`src/rtl/tia_hcount_pkg.sv`:
```
// Shared encodings for the TIA horizontal counter: phase names, LFSR step
// function and the polynomial codes of the NTSC decode boundaries.
package tia_hcount_pkg;

    typedef enum logic [1:0] {
        PH_PHI1 = 2'd0,
        PH_PRE2 = 2'd1,
        PH_PHI2 = 2'd2,
        PH_PRE1 = 2'd3
    } phase_e;

    localparam int STEPS_NTSC = 57;

    function automatic logic [5:0] lfsr_next(input logic [5:0] s);
        return {s[4:0], ~(s[5] ^ s[4])};
    endfunction

    // Polynomial code of step n, counting updates from the all-zero state.
    function automatic logic [5:0] lfsr_of_step(input int n);
        logic [5:0] s;
        s = 6'd0;
        for (int i = 0; i < n; i++) begin
            s = lfsr_next(s);
        end
        return s;
    endfunction

    localparam logic [5:0] LFSR_WRAP         = lfsr_of_step(STEPS_NTSC - 1);
    localparam logic [5:0] LFSR_HSYNC_START  = lfsr_of_step(4);
    localparam logic [5:0] LFSR_HSYNC_END    = lfsr_of_step(8);
    localparam logic [5:0] LFSR_BURST_START  = lfsr_of_step(9);
    localparam logic [5:0] LFSR_BURST_END    = lfsr_of_step(13);
    localparam logic [5:0] LFSR_HBLANK_END   = lfsr_of_step(17);

endpackage

```
`src/rtl/tia_horizontal_counter_phase_gen.sv`:
```
// Divide-by-4 of the colour clock into the two step enables.
module tia_phase_gen
    import tia_hcount_pkg::*;
(
    input  logic i_clk,
    input  logic i_rst_n,
    output logic o_phi1_en,
    output logic o_phi2_en,
    output logic o_phi2_next
);

    phase_e r_phase;

    always_ff @(posedge i_clk or negedge i_rst_n) begin
        if (!i_rst_n) begin
            r_phase <= PH_PHI1;
        end else begin
            r_phase <= phase_e'(r_phase + 2'd1);
        end
    end

    // phi1 is gated by reset so it stays low while the counter is held.
    assign o_phi1_en   = i_rst_n & (r_phase == PH_PHI1);
    assign o_phi2_en   = (r_phase == PH_PHI2);
    assign o_phi2_next = (r_phase == PH_PRE2);

endmodule

```
`src/rtl/tia_horizontal_counter.sv`:
```
// TIA horizontal sync counter: 57-state polynomial counter per line with
// HSYNC/HBLANK/colour-burst decode and RSYNC/WSYNC handling.
module tia_horizontal_counter
    import tia_hcount_pkg::*;
#(
    parameter int STEPS_PER_LINE = 57,
    parameter int HSYNC_START    = 4,
    parameter int HSYNC_END      = 8,
    parameter int BURST_START    = 9,
    parameter int BURST_END      = 13,
    parameter int HBLANK_END     = 17
) (
    input  logic       i_clk,
    input  logic       i_rst_n,
    input  logic       i_rsync,
    input  logic       i_wsync,
    output logic       o_phi1_en,
    output logic       o_phi2_en,
    output logic [5:0] o_lfsr,
    output logic       o_line_start,
    output logic       o_hsync,
    output logic       o_hblank,
    output logic       o_cburst,
    output logic       o_rdy
);

    localparam logic [5:0] L_WRAP   = lfsr_of_step(STEPS_PER_LINE - 1);
    localparam logic [5:0] L_HS_ON  = lfsr_of_step(HSYNC_START);
    localparam logic [5:0] L_HS_OFF = lfsr_of_step(HSYNC_END);
    localparam logic [5:0] L_CB_ON  = lfsr_of_step(BURST_START);
    localparam logic [5:0] L_CB_OFF = lfsr_of_step(BURST_END);
    localparam logic [5:0] L_HB_OFF = lfsr_of_step(HBLANK_END);

    logic       w_phi2_next;
    logic       w_load_zero;
    logic       w_line_start_nxt;
    logic [5:0] w_lfsr_nxt;

    logic [5:0] r_lfsr;
    logic       r_line_start;
    logic       r_hsync;
    logic       r_hblank;
    logic       r_cburst;
    logic       r_rdy;
    logic       r_rsync_pend;

    tia_phase_gen u_phase_gen (
        .i_clk       (i_clk),
        .i_rst_n     (i_rst_n),
        .o_phi1_en   (o_phi1_en),
        .o_phi2_en   (o_phi2_en),
        .o_phi2_next (w_phi2_next)
    );

    // The step update is registered on the edge that opens the phi2_en cycle,
    // so lfsr, decodes and line_start change together with phi2_en; strobes
    // present in the cycle before that edge act on it.
    assign w_load_zero      = r_rsync_pend | i_rsync | (r_lfsr == L_WRAP);
    assign w_lfsr_nxt       = w_load_zero ? 6'd0 : lfsr_next(r_lfsr);
    assign w_line_start_nxt = w_phi2_next & w_load_zero;

    always_ff @(posedge i_clk or negedge i_rst_n) begin
        if (!i_rst_n) begin
            r_lfsr       <= 6'd0;
            r_line_start <= 1'b0;
            r_hsync      <= 1'b0;
            r_hblank     <= 1'b1;
            r_cburst     <= 1'b0;
            r_rsync_pend <= 1'b0;
        end else begin
            r_line_start <= w_line_start_nxt;
            if (w_phi2_next) begin
                r_lfsr       <= w_lfsr_nxt;
                r_rsync_pend <= 1'b0;
                r_hsync      <= (w_lfsr_nxt == L_HS_ON) |
                                (r_hsync & ~w_load_zero & (w_lfsr_nxt != L_HS_OFF));
                r_cburst     <= (w_lfsr_nxt == L_CB_ON) |
                                (r_cburst & ~w_load_zero & (w_lfsr_nxt != L_CB_OFF));
                r_hblank     <= w_load_zero | (r_hblank & (w_lfsr_nxt != L_HB_OFF));
            end else if (i_rsync) begin
                r_rsync_pend <= 1'b1;
            end
        end
    end

    // A line start always releases the CPU, even against a same-cycle WSYNC.
    always_ff @(posedge i_clk or negedge i_rst_n) begin
        if (!i_rst_n) begin
            r_rdy <= 1'b1;
        end else if (w_line_start_nxt) begin
            r_rdy <= 1'b1;
        end else if (i_wsync) begin
            r_rdy <= 1'b0;
        end
    end

    assign o_lfsr       = r_lfsr;
    assign o_line_start = r_line_start;
    assign o_hsync      = r_hsync;
    assign o_hblank     = r_hblank;
    assign o_cburst     = r_cburst;
    assign o_rdy        = r_rdy;

endmodule
```
`config.mk`:
```
export PLATFORM = ihp-sg13g2
export DESIGN_NAME = tia_horizontal_counter
export DESIGN_NICKNAME = d
export VERILOG_FILES = /design/src/rtl/tia_hcount_pkg.sv /design/src/rtl/tia_horizontal_counter_phase_gen.sv /design/src/rtl/tia_horizontal_counter.sv
export SDC_FILE = /design/constraint.sdc
export NUM_CORES = 1
export LEC_CHECK = 0
export BUFFER_PORTS_ARGS = -buffer_cell sg13g2_buf_4
export CORE_AREA = 18 18 81 84
export CTS_BUF_LIST = sg13g2_buf_4 sg13g2_buf_8
export CTS_CLUSTER_DIAMETER = 80
export DETAILED_ROUTE_END_ITERATION = 8
export DIE_AREA = 0 0 99 102
export PLACE_DENSITY = 0.58
export SYNTH_ARGS = -nofsm -noshare
export SYNTH_HDL_FRONTEND = slang
export SYNTH_SLANG_ARGS = --single-unit
export TNS_END_PERCENT = 50
```
`constraint.sdc`:
```
create_clock -name i_clk -period 1 [get_ports i_clk]
set_input_delay 0.25 -clock i_clk [delete_from_list [all_inputs] [get_ports i_clk]]
set_output_delay 0.25 -clock i_clk [all_outputs]
set_load 0.01 [all_outputs]
```
==> results of run 1 <==
-- layout make-up --
cell class / count / area share
flip-flops and latches: 14 / 0.458
multi-input cells: 43 / 0.287
repair buffers: 23 / 0.189
inverters: 10 / 0.0364
clock buffers: 3 / 0.0291
-- path summary, 6_finish.rpt --
check / start / end / cells after the start
worst max register to register: o_lfsr[3] / o_lfsr[4] / 4
max in group asynchronous: i_rst_n / o_lfsr[1] / 2
min in group asynchronous: i_rst_n / u_phase_gen.r_phase[1] / 1
worst min-delay path: i_wsync / o_rdy / 3
worst min register to register: o_hblank / o_hblank / 2
worst max-delay path: u_phase_gen.r_phase[0] / o_phi1_en / 2
-- cells by family after synthesis --
family | synth area share
multiplexers | 0.0155
flip-flops | 0.586
buffers and inverters | 0.0465
AO/OA/AOI/OAI | 0.119
AND/OR/NAND/NOR | 0.233
-- cells in the mapped netlist --
master	instances
a21oi_1	2
a21oi_2	1
a22oi_1	4
and2_1	3
and4_1	1
dfrbpq_1	14
inv_1	10
mux2_1	1
nand2_1	5
nand2_2	1
nand2b_2	1
nand3_1	3
nand4_1	2
nor2_1	2
nor2_2	2
nor2b_1	2
nor2b_2	2
nor3_1	1
nor4_1	2
o21ai_1	7
or2_1	1
-- registers in the layout, summed over array words and instances, names as in the netlist --
name / count
o_hblank: 1
o_line_start: 1
o_hsync: 1
o_cburst: 1
o_lfsr: 6
o_rdy: 1
u_phase_gen.r_phase: 2
r_rsync_pend: 1
-- worst reg2reg max path, stage delays in order (launching register included) --
cell and delay (ns):
dfrbpq_1 0.19, nor2b_2 0.13, nand4_1 0.24, nand2_2 0.13, o21ai_1 0.09
-- routing by layer --
layer   global-route usage  wire [µm]
Metal4                   0          0
Metal5                   0          0
Metal2              0.0837       1200
Metal3              0.0535       1030
-- metrics by stage --
step	power (W)	area [µm²]
final	0.00101	1500
after floorplan	0.000767	1170
after CTS	0.00101	1500
after global placement	0.000787	1450
after global routing	0.00103	1500
after detailed placement	0.000787	1450
-- power by group through the flow --
stage	clock (W)	sequential (W)	combinational, W
5_1_grt	0.000251	0.000750	0.0000298
6_report	0.000230	0.000750	0.0000268
4_1_cts	0.000229	0.000750	0.0000276
3_5_place_dp	0	0.000760	0.0000272
3_3_place_gp	0	0.000760	0.0000270
2_1_floorplan	0	0.000761	0.00000551
==> metrics.md, run 1 <==
| Metric | Value |
|---|---|
| Placer Congestion | `0.476` |
| Final setup viols | `0` |
| Combinational share of power | `0.027` |
| Crit path max fanout | `5` |
| Ant. Diodes | `0` |
| I/O pin count | `17` |
| Switching Share | `0.134` |
| Most common cell after layout, fill and taps aside | `buf_4` |
| Register-to-Register Setup Slack | `0.10 ns` |
| Clk root buf | `buf_4` |
| Worst path slowest cell | `dfrbpq_1` |
| Nature of the critical path endpoint | `output pin` |
| Cts bufs inserted | `3` |
| Worst path cell trace | `nor3_1 -> buf_4` |
| Status | `finished, final reports clean` |
| First-pass GRT wire length | `approximately 3.6 mm` |
| Largest net degree at the start of global routing | `8` |
| Post-CTS sizing | `0` |
| Crit-path max cell delay | `roughly 0.22 ns` |
| Syn avg cell area | `17.5 µm²` |
| Input/output buffers | `16` |
| Synthesized flop and latch total | `14` |
| Non-Filler Instances | `93` |
| ANT nets after route | `0` |
| Hold WS | `0.243 ns` |
| Final period utilization | `0.913` |
| Vias in the first global route | `566` |
| Core box area | `4010 µm²` |
| Post-synthesis sequential area ratio | `0.586` |
| Vias post-DR | `537` |
| Least-Margin Pin Slew | `approximately 0.24 ns` |
| Worst skew pair latency | `0.18 ns` |
| Drt drc | `0` |
| Critical path launch point type | `flop` |
| Setup Buffers After CTS | `0` |
| Total negative slack | `0 ns` |
| Leak pwr | `164 nW` |
| Critical path arrival | `0.66 ns` |
| Post-Route WL | `2.23 mm` |
| Final setup margin | `around 0.087 ns` |
| Max VDD drop | `6.73 mV` |
| Clk sinks | `14` |
| Crit-path leading delay family | `flip-flops` |
| Fin. Hold Viols | `0` |
| Area occupied by registers | `between 600 and 700 µm²` |
| Share of post-route cells with drive strength above 1 | `0.280` |
| Largest cells by area after synthesis | `dfrbpq_1 59%, o21ai_1 5.4%, inv_1 4.7%` |
| Psw | `0.000135 W` |
| Most frequent cells in the layout | `19 x buf_4, 14 x dfrbpq_1, 10 x inv_1` |
| Slew headroom | `0.905` |
| Synthesized cell area | `1170 µm²` |
| Die Area | `10100 µm²` |
| Layout Skew | `0.00219 ns` |
| Fin. max-slew vios | `0` |
| Drt pass-1 iters | `3` |
| Total Routing Usage GR | `0.0336` |
| Synth Warn # | `1` |
| Initial core utilization | `0.292` |
| Maximum Capacitance Violations | `0` |
| Cells after DPL | `90` |
| Worst EP required | `0.75 ns` |
| Netlist cell types | `21` |
| Max-fanout violation count | `0` |
| Cts hold-fix bufs | `0` |
| Final net count | `between 90 and 100` |
| Fillers | `roughly 270` |
| Worst min-delay path class | `input port to flop` |
| Clock tree buffer depth | `2` |
| PwrDens | `673 nW/µm²` |
| # Taps | `0` |
| Pre-CTS setup slack | `0.127 ns` |
| Die Span Y | `102 µm` |
| Clock-pin slew on the worst setup and hold paths | `0.05 ns` |
| DR WL/cell | `24.0 µm` |
| Mapped Cells | `67` |
| Initial antenna violation count | `0` |
| Row cnt | `17` |
| CTS tree | `done` |
| Fin util | `0.373` |
| RSZ-0062 raised after global routing | `false` |
| Die X | `99 µm` |
| Initial DRC Count | `32` |
| Multi-input gate area | `430 µm²` |
| Internal | `0.000872 W` |
| Final HPWL DP | `1.75 mm` |
| Area Overhead vs Synth | `27.9%` |
| Clk pwr share | `0.228` |
| Min Clock Period, post-route | `0.913 ns` |
| Synth area leader | `dfrbpq_1` |
| Gr ovfl total | `0` |
| Top cell type's share of synthesized area | `0.586` |
| Max Fclk | `1100 MHz` |
| Sequential Power Share | `0.745` |
| Mapped Nets | `71` |
| Worst path bufs/invs | `1` |
| H-tree depth | `1` |
| Via density per instance | `5.77` |
| WS Path Type | `flop to output pin` |
Power figures use the tool's default switching activity.
==> run 2, diff against run 1 <==
--- a/config.mk
+++ b/config.mk
@@ -5,13 +5,13 @@
 export SDC_FILE = /design/constraint.sdc
 export NUM_CORES = 1
 export LEC_CHECK = 0
-export BUFFER_PORTS_ARGS = -buffer_cell sg13g2_buf_4
 export CORE_AREA = 18 18 81 84
 export CTS_BUF_LIST = sg13g2_buf_4 sg13g2_buf_8
 export CTS_CLUSTER_DIAMETER = 80
 export DETAILED_ROUTE_END_ITERATION = 8
 export DIE_AREA = 0 0 99 102
-export PLACE_DENSITY = 0.58
+export DONT_BUFFER_PORTS = 1
+export PLACE_DENSITY = 0.53
 export SYNTH_ARGS = -nofsm -noshare
 export SYNTH_HDL_FRONTEND = slang
 export SYNTH_SLANG_ARGS = --single-unit
==> constraint.sdc (replaced) <==
create_clock -name i_clk -period 1.15 [get_ports i_clk]
set_input_delay 0.2875 -clock i_clk [delete_from_list [all_inputs] [get_ports i_clk]]
set_output_delay 0.2875 -clock i_clk [all_outputs]
set_load 0.01 [all_outputs]
==> run 2 against run 1 <==
Net effect: sequential power decreased by 13%; via count decreased by 12%; setup slack improved by 0.17 ns; clock power decreased by 17%; final cell count decreased by 23%; non-clock buffer count decreased by 21; highest routed layer is now Metal4.
==> metrics.md, run 2 (synthesized netlist as in run 1, its figures left out) <==
| Metric | Value |
|---|---|
| Status | `finished, final reports clean` |
| Clock-pin slew on the worst setup and hold paths | `0.05 ns (about the same)` |
| Critical path launch point type | `flop` |
| Max Fclk | `1110 MHz` |
| Final HPWL DP | `1.52 mm (-13%)` |
| Setup Buffers After CTS | `0 (unchanged)` |
| Die X | `99 µm (unchanged)` |
| Via density per instance | `6.56 (+14%)` |
| Max-fanout violation count | `0 (unchanged)` |
| CTS tree | `done` |
| Gr busiest metal | `Metal2` |
| Hold WS | `0.209 ns (-0.0339 ns)` |
| Max VDD drop | `3.32 mV (-51%)` |
| Most common cell after layout, fill and taps aside | `dfrbpq_1` |
| Final period utilization | `0.780` |
| Final net count | `78 (-21%)` |
| Post-Route WL | `2.03 mm (-9.0%)` |
| PwrDens | `694 nW/µm² (+3.1%)` |
| Vias post-DR | `472 (-12%)` |
| Layout Skew | `0.000230 ns (-0.00196 ns)` |
| Worst min-delay path class | `input port to async pin` |
| Cts hold-fix bufs | `0 (unchanged)` |
| DR WL/cell | `28.2 µm (+18%)` |
| Cells after DPL | `69 (-23%)` |
| Slew headroom | `0.913 (+0.00714)` |
| Ant. Diodes | `0 (unchanged)` |
| Metal2 usage | `0.0799 (-0.00376)` |
| Die Area | `10100 µm² (unchanged)` |
| WS Path Type | `flop to flop` |
| Area Overhead vs Synth | `4.96%` |
| Cts bufs inserted | `3 (unchanged)` |
| Largest net degree at the start of global routing | `16 (+8)` |
| Fillers | `268 (+0.75%)` |
| Most frequent cells in the layout | `14 x dfrbpq_1, 10 x inv_1, 7 x o21ai_1` |
| Max reg flops | `6 (unchanged)` |
| Non-Filler Instances | `72 (-23%)` |
| First-pass GRT wire length | `3.26 mm (-10%)` |
| RSZ-0062 raised after global routing | `false` |
| Worst EP required | `1.21 ns (+0.46 ns)` |
| H-tree depth | `1 (unchanged)` |
| Clock tree buffer depth | `2 (unchanged)` |
| Crit path max fanout | `6 (+1)` |
| Fin. Hold Viols | `0 (unchanged)` |
| Die Span Y | `102 µm (unchanged)` |
| Final Instance Area | `1230 µm² (-18%)` |
| Metal4 Use GR | `0 (unchanged)` |
| Least-Margin Pin Slew | `0.219 ns (-0.0179 ns)` |
| Area after DPL | `1180 µm² (-18%)` |
| Initial core utilization | `0.292 (unchanged)` |
| Total negative slack | `0 ns (unchanged)` |
| Final setup viols | `0 (unchanged)` |
| Worst skew pair latency | `0.17 ns (about the same)` |
| Leak pwr | `178 nW (+8.1%)` |
| Row cnt | `17 (unchanged)` |
| Input/output buffers | `0 (-16)` |
| Core box area | `4010 µm² (unchanged)` |
| Min Clock Period, post-route | `0.897 ns` |
| GR Metal3 Demand/Resource | `0.0476 (-0.00595)` |
| Fin util | `0.306 (-0.0670)` |
| Nature of the critical path endpoint | `flop` |
| Share of post-route cells with drive strength above 1 | `0.139 (-0.141)` |
| Initial DRC Count | `57 (+78%)` |
| # Taps | `0 (unchanged)` |
| Reg2reg path depth | `4 (unchanged)` |
| I/O pin count | `17 (unchanged)` |
| Clk sinks | `14 (unchanged)` |
| ANT nets after route | `0 (unchanged)` |
| Maximum Capacitance Violations | `0 (unchanged)` |
| Gr ovfl total | `0 (unchanged)` |
| Initial antenna violation count | `0 (unchanged)` |
| Critical path arrival | `0.95 ns (+0.29 ns)` |
| Drt pass-1 iters | `4 (+1)` |
| Post-CTS sizing | `0 (unchanged)` |
| Clk root buf | `buf_4` |
| Fin. max-slew vios | `0 (unchanged)` |
| Total Routing Usage GR | `0.0311 (-0.00250)` |
| Drt drc | `0 (unchanged)` |
| Placer Congestion | `0.453 (-4.9%)` |
| Vias in the first global route | `465 (-18%)` |
## run 2: changes by cell type in the layout (fill, tap and decap cells not counted), sizes merged
cell | previous run | this run
buf | 26 | 5
## run 2: report_power, final
part	internal [W]	switching, W
Combinational	0.00000188	0.00000405
Sequential	0.000652	0.00000198
Clock	0.0000963	0.0000957
Total	0.000750	0.000102
## run 2: path summary, 6_finish.rpt
kind / from / endpoint / slack [ns]
min in group i_clk: i_wsync / o_rdy / 0.22
max in group asynchronous: i_rst_n / o_lfsr[2] / 0.92
setup / recovery: o_lfsr[4] / o_hsync / 0.25
hold reg to reg: o_hblank / o_hblank / 0.29
hold / removal: i_rst_n / o_lfsr[5] / 0.21
setup reg to reg: o_lfsr[4] / o_hsync / 0.25
## run 2: critical path: stages, from the launching register on
cell and delay, ns:
dfrbpq_1 0.24, nor2_2 0.11, nand4_1 0.23, nand2_2 0.12
o21ai_1 0.08
## run 2: final cells by class
type,count,area [µm²],area share
Inverter,10,54.4,0.0443
Clock buffer,3,43.5,0.0355
Timing Repair Buffer,2,14.5,0.0118
Sequential cell,14,686,0.558
Multi-Input combinational cell,43,430,0.350
## run 2: stage by stage
step                total power [W]  setup slack, ns
global placement           0.000668            0.262
global route               0.000879            0.130
CTS                        0.000860            0.224
floorplan                  0.000667            0.290
finish                     0.000852            0.253
detailed placement         0.000668            0.257
## run 2: routing by layer
metal,up-vias,share of wire,wire length (µm)
Metal3,11,0.46,924
Metal1,252,-,-
Metal4,0,0.034,68
Metal5,-,0,0
Metal2,209,0.51,1040
==> run 3, diff against run 2 <==
--- a/config.mk
+++ b/config.mk
@@ -5,13 +5,14 @@
 export SDC_FILE = /design/constraint.sdc
 export NUM_CORES = 1
 export LEC_CHECK = 0
+export ABC_AREA = 1
 export CORE_AREA = 18 18 81 84
 export CTS_BUF_LIST = sg13g2_buf_4 sg13g2_buf_8
 export CTS_CLUSTER_DIAMETER = 80
 export DETAILED_ROUTE_END_ITERATION = 8
 export DIE_AREA = 0 0 99 102
 export DONT_BUFFER_PORTS = 1
-export PLACE_DENSITY = 0.53
+export PLACE_DENSITY = 0.57
 export SYNTH_ARGS = -nofsm -noshare
 export SYNTH_HDL_FRONTEND = slang
 export SYNTH_SLANG_ARGS = --single-unit
==> constraint.sdc (replaced) <==
create_clock -name i_clk -period 0.82 [get_ports i_clk]
set_input_delay 0.205 -clock i_clk [delete_from_list [all_inputs] [get_ports i_clk]]
set_output_delay 0.205 -clock i_clk [all_outputs]
set_load 0.01 [all_outputs]
==> run 3 against run 2 <==
Net effect: the flow now finishes with violations (setup timing); sequential cell count unchanged; clock skew about the same; setup slack lost 0.28 ns; fmax up 6.1%; first-iteration DRC count fell by 46%; core utilization grew 6.3 points.
==> metrics.md, run 3 <==
| Metric | Value |
|---|---|
| Mux contribution to synthesized area | `0 (-0.0155)` |
| Post-Route WL | `2.13 mm (+5.2%)` |
| Core box area | `4010 µm² (unchanged)` |
| Vias post-DR | `547 (+16%)` |
| Fin util | `0.369 (+0.0629)` |
| Initial DRC Count | `31 (-46%)` |
| Row cnt | `17 (unchanged)` |
| I/O pin count | `17 (unchanged)` |
| Max VDD drop | `6.03 mV (+82%)` |
| Ys flop type | `dfrbpq_1` |
| Critical path launch point type | `flop` |
| PwrDens | `810 nW/µm² (+17%)` |
| Max Fclk | `1180 MHz (+6.1%)` |
| Total power | `0.00120 W (+41%)` |
| Gr ovfl total | `0 (unchanged)` |
| Critical Path Source | `r_rsync_pend` |
| RR Startpoint | `r_rsync_pend` |
| Clock-pin slew on the worst setup and hold paths | `0.05 ns (about the same)` |
| Failing checks | `setup timing` |
| Most frequent cells in the layout | `18 x buf_1, 10 x inv_1, 10 x dfrbpq_1` |
| RSZ-0062 raised after global routing | `true` |
| Drt drc | `0 (unchanged)` |
| Least-Margin Pin Slew | `0.208 ns (-0.0116 ns)` |
| Ant. Diodes | `0 (unchanged)` |
| Syn avg cell area | `15.6 µm² (-11%)` |
| Drt pass-1 iters | `3 (-1)` |
| WS Path Type | `flop to flop` |
| Worst path cell trace | `nor2_2 -> inv_2 -> nor2_2 -> buf_1 -> nand3_1 -> o21ai_1` |
| Via density per instance | `5.31 (-19%)` |
| Worst EP required | `0.86 ns (-0.35 ns)` |
| Most used cell, CP | `nor2_2` |
| Total Routing Usage GR | `0.0342 (+0.00313)` |
| Fraction of the mapped netlist area in simple logic gates | `0.282 (+0.0490)` |
| Die Span Y | `102 µm (unchanged)` |
| Final setup viols | `5 (+5)` |
| Max reg flops | `6 (unchanged)` |
| Xor/xnor share of the synthesized area | `0.0116 (+0.0116)` |
| Die X | `99 µm (unchanged)` |
| Top cell type's share of synthesized area | `0.549 (-0.0375)` |
| Final period utilization | `1.03 (+0.251)` |
| Vias in the first global route | `620 (+33%)` |
| Final Instance Area | `1480 µm² (+21%)` |
| Area Overhead vs Synth | `18.4%` |
| Most common cell after layout, fill and taps aside | `buf_1` |
| Cts bufs inserted | `3 (unchanged)` |
| Share of post-route cells with drive strength above 1 | `0.291 (+0.152)` |
| Area after DPL | `1370 µm² (+15%)` |
| Synth Warn # | `1 (unchanged)` |
| Crit path max fanout | `6 (unchanged)` |
| Maximum Capacitance Violations | `0 (unchanged)` |
| Final setup margin | `-0.0256 ns (-0.279 ns)` |
| H-tree depth | `1 (unchanged)` |
| Initial antenna violation count | `0 (unchanged)` |
| Synthesized cell area | `1250 µm² (+6.8%)` |
| Critical path arrival | `0.89 ns (-0.06 ns)` |
| Initial core utilization | `0.312 (+0.0199)` |
| Input/output buffers | `0 (unchanged)` |
| Largest family of logic cells by synthesized area | `simple AND/OR/NAND/NOR gates` |
| Synth area leader | `dfrbpq_1` |
| Crit-path max cell delay | `0.18 ns (-0.06 ns)` |
| Placer Congestion | `0.474 (+4.8%)` |
| Largest cells by area after synthesis | `dfrbpq_1 55%, nand3_1 6.5%, inv_1 4.8%` |
| Clock tree buffer depth | `2 (unchanged)` |
| Layout Skew | `0.000687 ns (+0.000457 ns)` |
| Clk sinks | `14 (unchanged)` |
| CTS tree | `done` |
| Leak pwr | `161 nW (-9.3%)` |
| Total negative slack | `-0.0699 ns (-0.0699 ns)` |
| Min Clock Period, post-route | `0.846 ns (-0.0513 ns)` |
| Fin. Hold Viols | `0 (unchanged)` |
| Fin. max-slew vios | `0 (unchanged)` |
| Most frequent cell after synthesis | `dfrbpq_1` |
| Post-synthesis sequential area ratio | `0.549 (-0.0375)` |
| Compound-Gate Fraction of Synth Area | `0.0856 (-0.0337)` |
| Hold WS | `0.126 ns (-0.0829 ns)` |
| Mapped Nets | `84 (+18%)` |
| Final net count | `109 (+40%)` |
| Worst min-delay path class | `input port to async pin` |
| Worst path slowest cell | `dfrbpq_1` |
| # Taps | `0 (unchanged)` |
| First-pass GRT wire length | `3.71 mm (+14%)` |
| Leading cell types by count after synthesis | `14 x dfrbpq_1, 11 x inv_1, 9 x nand3_1` |
| Final HPWL DP | `1.70 mm (+12%)` |
| Max-fanout violation count | `0 (unchanged)` |
| Die Area | `10100 µm² (unchanged)` |
| Worst skew pair latency | `0.17 ns (about the same)` |
| DR WL/cell | `20.7 µm (-26%)` |
| Mapped Cells | `80 (+19%)` |
| Status | `complete, but fails checks` |
| Synthesized flop and latch total | `14 (unchanged)` |
| Clk root buf | `buf_4` |
| ANT nets after route | `0 (unchanged)` |
| Largest net degree at the start of global routing | `16 (unchanged)` |
| Nature of the critical path endpoint | `flop` |
| Slew headroom | `0.917 (+0.00463)` |
| Netlist cell types | `19 (-9.5%)` |
| Cts hold-fix bufs | `0 (unchanged)` |
## run 3: layer usage
metal | routed length (µm) | GRT usage | part of all wire
Metal4 | 0 | 0 | 0
Metal2 | 1090 | 0.0785 | 0.51
Metal3 | 1040 | 0.0598 | 0.49
Metal5 | 0 | 0 | 0
## run 3: final timing paths
path / end / slack [ns] / cells after the start
worst max-delay path: o_lfsr[5] / -0.03 / 6
max in group asynchronous: o_cburst / 0.67 / 0
worst min-delay path: u_phase_gen.r_phase[0] / 0.13 / 0
min in group i_clk: o_rdy / 0.14 / 2
worst min register to register: u_phase_gen.r_phase[0] / 0.29 / 1
worst max register to register: o_lfsr[5] / -0.03 / 6
## run 3: metrics by stage
step,setup slack (ns),instances
floorplan,0.00334,80
global placement,-0.0553,96
detailed placement,-0.0584,96
CTS,-0.0343,100
global route,-0.114,103
finish,-0.0256,103
## run 3: layout make-up
type / instances / area (µm²)
fill: 267 / 2530
clock buffer: 3 / 43.5
multi-input combinational: 51 / 503
inverter: 14 / 83.5
sequential: 14 / 693
timing repair buffer: 21 / 158
## run 3: kinds of logic after synthesis
kind of cell           Yosys count
AO/OA/AOI/OAI                   11
XOR/XNOR                         1
buffers and inverters           15
flip-flops                      14
AND/OR/NAND/NOR                 39
## run 3: report_power, final
group | total (W) | switching [W] | internal [W]
logic | 0.0000157 | 0.0000102 | 0.00000548
clock network | 0.000267 | 0.000131 | 0.000135
registers | 0.000918 | 0.00000160 | 0.000916
total | 0.00120 | 0.000143 | 0.00106
## run 3: critical path: cells and delay by family (launching register included)
kind	cells	cell delay (ns)
and+or+nand+nor	3	0.32
AOI/OAI and AO/OA	1	0.05
DFF	1	0.18
buffers and inverters	2	0.16
## run 3: repair_timing
action                     in CTS  in global routing
setup buffers                   1                  3
resized for setup               4                  9
pin swaps                       6                  6
setup endpoints to repair       5                 13
gates cloned                    0                  0
